### config.mk
export PLATFORM = ihp-sg13g2
export DESIGN_NAME = stream_reader_p
export DESIGN_NICKNAME = d
export VERILOG_FILES = /design/src/rtl/stream_reader_p.sv
export SDC_FILE = /design/constraint.sdc
export NUM_CORES = 1
export LEC_CHECK = 0
export CAP_MARGIN = 20
export CORE_MARGIN = 30
export CORE_UTILIZATION = 45
export CTS_BUF_LIST = sg13g2_buf_2 sg13g2_buf_4 sg13g2_buf_8
export CTS_CLUSTER_SIZE = 5
export DETAILED_ROUTE_END_ITERATION = 10
export DONT_BUFFER_PORTS = 1
export PLACE_DENSITY = 0.63
export SETUP_SLACK_MARGIN = 0.4
export SLEW_MARGIN = 20
export SYNTH_ARGS = -nofsm -noshare
export SYNTH_HDL_FRONTEND = slang
export SYNTH_SLANG_ARGS = --single-unit
### constraint.sdc
create_clock -name clk -period 2.76 [get_ports clk]
set_clock_uncertainty 0.2 [all_clocks]
set_input_delay 0.138 -clock clk [delete_from_list [all_inputs] [get_ports clk]]
set_output_delay 0.138 -clock clk [all_outputs]
set_load 0.05 [all_outputs]
### src/rtl/stream_reader_p.sv
// stream_reader_p: fills a STREAMS x WORDS frame from paged RAM, then serves
// it to SPLIT one word per handshake. Optional: READER_OVERRUN_EN.
module stream_reader_p #(
  parameter int DATA_W  = 18,
  parameter int WORDS   = 16,
  parameter int STREAMS = 3,
  parameter int PAGES   = 8,
  parameter int RD_LAT  = 4,
  parameter int TX_HOLD = 4,
  localparam int FRAME  = STREAMS * WORDS,
  localparam int ADDR_W = $clog2(PAGES * FRAME),
  localparam int SW     = (STREAMS > 1) ? $clog2(STREAMS) : 1,
  localparam int PW     = (PAGES > 1) ? $clog2(PAGES) : 1
) (
  input  logic              clk,
  input  logic              nRST,
  input  logic              reqMFK,
  input  logic [DATA_W-1:0] din,
  input  logic              reqSPLIT,
  output logic [ADDR_W-1:0] addrRD,
  output logic              readEN,
  output logic [DATA_W-1:0] dout,
  output logic              TXen,
  output logic              RXdone,
  output logic [SW-1:0]     cntStream,
  output logic [PW-1:0]     page,
  output logic              overrun
);

  localparam int WW = $clog2(WORDS);
  localparam int IW = $clog2(FRAME);
  localparam int RW = $clog2(RD_LAT + 2);
  localparam int TW = $clog2(TX_HOLD + 2);

  typedef enum logic [2:0] {
    S_IDLE, S_READ, S_SPL_HI, S_TX, S_SPL_LO, S_MFK_LO
  } state_t;

  state_t r_state, w_nxt;

  logic [ADDR_W-1:0] r_addr;
  logic              r_rden;
  logic [DATA_W-1:0] r_dout;
  logic              r_txen;
  logic              r_rxdone;
  logic [WW-1:0]     r_w;
  logic [SW-1:0]     r_s;
  logic [PW-1:0]     r_page;
  logic [IW-1:0]     r_k;
  logic [RW-1:0]     r_rc;
  logic [TW-1:0]     r_tc;
  logic [DATA_W-1:0] r_buf [FRAME];

  logic          w_rd_end;
  logic          w_tx_end;
  logic          w_last;
  logic          w_wrap;
  logic          w_k_last;
  logic [WW-1:0] w_w_inc;
  logic [SW-1:0] w_s_inc;
  logic [IW-1:0] w_bidx;

  function automatic logic [ADDR_W-1:0] f_addr(
    input logic [PW-1:0] p,
    input logic [SW-1:0] s,
    input logic [WW-1:0] w
  );
    return (ADDR_W'(p) * ADDR_W'(STREAMS) + ADDR_W'(s))
           * ADDR_W'(WORDS) + ADDR_W'(w);
  endfunction

  assign w_rd_end = (r_state == S_READ) && (r_rc == RW'(RD_LAT + 1));
  assign w_tx_end = (r_state == S_TX) && (r_tc == TW'(TX_HOLD + 1));
  assign w_wrap   = (r_w == WW'(WORDS - 1));
  assign w_last   = w_wrap && (r_s == SW'(STREAMS - 1));
  assign w_k_last = (r_k == IW'(FRAME - 1));
  assign w_w_inc  = w_wrap ? '0 : r_w + WW'(1);
  assign w_s_inc  = w_wrap ? r_s + SW'(1) : r_s;
  assign w_bidx   = IW'(r_s) * IW'(WORDS) + IW'(r_w);

  always_ff @(posedge clk or negedge nRST) begin
    if (!nRST) r_state <= S_IDLE;
    else       r_state <= w_nxt;
  end

  always_comb begin
    w_nxt = r_state;
    unique case (r_state)
      S_IDLE:   if (reqMFK) w_nxt = S_READ;
      S_READ:   if (w_rd_end && w_last) w_nxt = S_SPL_HI;
      S_SPL_HI: if (reqSPLIT) w_nxt = S_TX;
      S_TX:     if (w_tx_end) w_nxt = w_k_last ? S_MFK_LO : S_SPL_LO;
      S_SPL_LO: if (!reqSPLIT) w_nxt = S_SPL_HI;
      S_MFK_LO: if (!reqMFK) w_nxt = S_IDLE;
      default:  w_nxt = S_IDLE;
    endcase
  end

  always_ff @(posedge clk or negedge nRST) begin
    if (!nRST) begin
      r_addr   <= '0;
      r_rden   <= 1'b0;
      r_dout   <= '0;
      r_txen   <= 1'b0;
      r_rxdone <= 1'b0;
      r_w      <= '0;
      r_s      <= '0;
      r_page   <= '0;
      r_k      <= '0;
      r_rc     <= '0;
      r_tc     <= '0;
    end else begin
      r_rxdone <= 1'b0;
      unique case (r_state)
        S_IDLE: if (reqMFK) begin
          r_w    <= '0;
          r_s    <= '0;
          r_rc   <= '0;
          r_addr <= f_addr(r_page, '0, '0);
        end
        S_READ: begin
          r_rc <= r_rc + RW'(1);
          if (r_rc == '0) r_rden <= 1'b1;
          if (r_rc == RW'(RD_LAT)) r_rden <= 1'b0;
          if (w_rd_end) begin
            r_rc <= '0;
            if (w_last) begin
              r_w      <= '0;
              r_s      <= '0;
              r_page   <= r_page + PW'(1);
              r_rxdone <= 1'b1;
            end else begin
              r_w    <= w_w_inc;
              r_s    <= w_s_inc;
              r_addr <= f_addr(r_page, w_s_inc, w_w_inc);
            end
          end
        end
        S_TX: begin
          r_tc <= r_tc + TW'(1);
          if (r_tc == '0) r_dout <= r_buf[r_k];
          if (r_tc == TW'(1)) r_txen <= 1'b1;
          if (w_tx_end) begin
            r_txen <= 1'b0;
            r_tc   <= '0;
            r_k    <= w_k_last ? '0 : r_k + IW'(1);
          end
        end
        default: ;
      endcase
    end
  end

  // Capture on the edge that ends the last readEN-high cycle
  always_ff @(posedge clk) begin
    if (r_state == S_READ && r_rc == RW'(RD_LAT))
      r_buf[w_bidx] <= din;
  end

`ifdef READER_OVERRUN_EN
  logic r_mfk_d;
  logic r_ovr;

  always_ff @(posedge clk or negedge nRST) begin
    if (!nRST) begin
      r_mfk_d <= 1'b0;
      r_ovr   <= 1'b0;
    end else begin
      r_mfk_d <= reqMFK;
      if (reqMFK && !r_mfk_d &&
          r_state != S_IDLE && r_state != S_MFK_LO)
        r_ovr <= 1'b1;
    end
  end

  assign overrun = r_ovr;
`else
  assign overrun = 1'b0;
`endif

  assign addrRD    = r_addr;
  assign readEN    = r_rden;
  assign dout      = r_dout;
  assign TXen      = r_txen;
  assign RXdone    = r_rxdone;
  assign cntStream = r_s;
  assign page      = r_page;

endmodule

==> impl_metrics.py <==
metrics = {
    "routing": {
        "drc": 0,
        "wl_metal2_um": 83900,
        "metal4_length_um": 3700,
        "ant_nets": 0,
        "drt_iter0_markers": 1276,
        "dr_total_vias": 25900,
        "avgViaCountPerCell": 6.17,
        "wire_per_inst_um": 40.6,
        "drt_wl_total_um": 171000,
        "firstDrtPassIters": 5,
        "route.metal3.wl_um": 83000,
    },
    "min_path": {
        "min_from": "r_buf[39][2]$_DFFE_PP_",
        "hp-class": "flip-flop to flip-flop",
    },
    "global_routing": {
        "grt_max_degree": 55,
        "antenna_found_initial": 3,
        "metal3_usage_pct": 16.0,
        "use_metal4_pct": 0.112,
        "grt_usage_pct": 8.92,
        "grt.overflow.total": 0,
        "grt_pass1_vias": 27500,
        "grt_pass1_wl_um": 231000,
        "grt.busiest_layer": "Metal2",
        "grt.metal2_usage_pct": 19.9,
    },
    "die": {
        "taps": 0,
        "die_x_um": 479,
        "core_area_um2": 174000,
        "dieHeight_um": 479,
        "die-area_um2": 230000,
        "io_pins": 58,
        "num_rows": 110,
        "start_util_pct": 45.4,
    },
    "power": {
        "p_leak_nw": 5810,
        "peakVddDrop_v": 0.0115,
        "p_per_area_nw_per_um2": 370,
    },
    "flow_run": {
        "max_cap_violations": 0,
    },
    "timing": {
        "tns_ps": 0,
        "period_share_pct": 79.7,
        "setup_violations": 0,
        "rsz0062_at_grt": "false",
        "fmax_mhz": 455,
        "maxSlewViolCount": 0,
        "drv_fanout": 1,
        "min_period_ps": 2200,
        "max_slew_margin_pct": 77.6,
        "fin_hold_ws_ps": 112,
        "tightest_slew_ps": 562,
        "final_hold_viol_count": 0,
    },
    "critical_path": {
        "cp-start-kind": "flip-flop",
        "cp.arrival_ps": 2310,
        "crit_type": "flip-flop to flip-flop",
        "startpoint": "r_k[0]$_DFFE_PN0P_",
        "required_ps": 2870,
        "rr_startpoint": "r_k[0]$_DFFE_PN0P_",
        "crit_fanout": 8,
        "endpoint_kind": "flip-flop",
    },
    "place": {
        "placed_cell_area_um2": 83500,
        "hpwlAfterDp_um": 116000,
        "port-buffer-count": 0,
        "place_congestion": 0.487,
    },
    "yosys": {
        "synth_area_leaders": "dfrbpq_1, mux2_1, mux4_1, buf_1, buf_8",
        "synth_top_area_cell": "dfrbpq_1",
        "ys_warn_count": 1,
        "synth_flop_cell": "dfrbpq_1",
        "synth_top_area_share_pct": 56.8,
        "synth_cells": 2960,
        "synth_area_um2": 79100,
        "synth-seq-cells": 918,
        "synth_area_per_cell_um2": 26.7,
        "synth_cell_type_count": 39,
        "synth-seq-area-share_pct": 56.8,
    },
    "finish": {
        "final_cell_mix": "dfrbpq_1, mux2_1, tiehi",
        "syn2layout_area_growth_pct": 14.7,
        "drive_above_1_share_pct": 8.75,
        "nets": 4219,
        "antenna_cells": 0,
        "mostFrequentLayoutCell": "dfrbpq_1",
        "design_area_um2": 90800,
    },
    "clock_tree": {
        "clk_path_buf_depth": 4,
        "clock-sinks": 918,
        "worstSkewPairLatency_ps": 470,
        "clk_pin_slew_ps": 30,
        "htreeDepth": 5,
        "cts_buffers": 233,
        "tritoncts": "done",
        "cts_root_buffer": "buf_8",
    },
    "status": {
        "outcome": "finished with violations",
        "violations": "max-fanout violations",
    },
}
==> where the power goes <==
group / internal (mW) / switching, mW
Clock: 6.40 / 3.95
Combinational: 1.86 / 1.52
Sequential: 19.1 / 0.736
==> per-layer routing <==
metal | part of all wire, % | up-vias
Metal1 | - | 13300
Metal2 | 49 | 12100
Metal3 | 49 | 448
Metal4 | 2.2 | 18
Metal5 | 0.13 | -
==> synthesized netlist by cell type, types with 11 or more instances <==
| library cell | count |
|---|---|
| a21oi_1 | 36 |
| a221oi_1 | 35 |
| a22oi_1 | 44 |
| and2_1 | 16 |
| buf_1 | 167 |
| buf_16 | 18 |
| buf_2 | 69 |
| buf_4 | 52 |
| buf_8 | 47 |
| dfrbpq_1 | 918 |
| inv_1 | 32 |
| mux2_1 | 916 |
| mux4_1 | 200 |
| nand2_1 | 61 |
| nand2_2 | 18 |
| nand2b_1 | 44 |
| nand3_1 | 23 |
| nand4_1 | 12 |
| nor2_1 | 65 |
| nor2b_1 | 21 |
| nor3_1 | 17 |
| o21ai_1 | 82 |
| xnor2_1 | 11 |
==> state kept, by name, indices dropped and copies added (netlist names), 4 cells and up <==
signal and flops:
addrRD 9, r_buf 864, dout 18, r_k 6
r_w 4
==> kinds of logic after synthesis <==
family / Yosys count / share of synthesized area, %
AOI/OAI and AO/OA: 207 / 2.76
xor gates and xnor gates: 14 / 0.257
buffers and inverters: 385 / 5.93
DFF: 918 / 56.8
muxes: 1116 / 30.6
other: 2 / 0.0183
and+or+nand+nor: 318 / 3.59
==> path summary, 6_finish.rpt <==
check                                    endpoint  cells after the start  slack (ps)
max                          dout[11]$_DFFE_PN0P_                      8         560
min                        r_buf[39][2]$_DFFE_PP_                      1         110
max reg2reg                  dout[11]$_DFFE_PN0P_                      8         560
min reg2reg                r_buf[39][2]$_DFFE_PP_                      1         110
max in group asynchronous     r_tc[2]$_DFFE_PN0P_                      6         890
min in group asynchronous      r_k[2]$_DFFE_PN0P_                      2         390
==> final cells by class <==
type,instances,area (µm²)
multi-input combinational,1655,29500
inverter,32,174
clock buffer,241,5680
clock inverter,1,7.26
fill,9064,83400
sequential,918,45000
tie,865,6280
timing repair buffer,492,4190
==> repair_timing <==
item | 4_1_cts | 5_1_grt
pin swaps | 1 | 2
hold buffers | 22 | 0
hold endpoints to repair | 933 | 0
gates resized for setup | 1 | 3
setup buffers | 3 | 6
endpoints found under the setup margin | 39 | 62
==> worst max-delay path, stage by stage, from the launching register on <==
cell and delay (ps):
dfrbpq_2 330, buf_8 170, buf_4 150, buf_4 190, mux4_1 280, a22oi_1 110, nand2_1 110, a221oi_1 370
a22oi_1 120
==> per-stage QoR <==
stage / setup WS (ps) / power [mW] / utilization, % / cells
final: 560 / 33.6 / 52.1 / 4204
after global routing: 400 / 34.5 / 52.1 / 4204
after CTS: 467 / 33.5 / 51.4 / 4045
after detailed placement: 315 / 23.1 / 47.9 / 3778
after global placement: 349 / 23.1 / 47.9 / 3777
after floorplan: 1100 / 22.4 / - / 3823
Power figures use the tool's default switching activity.
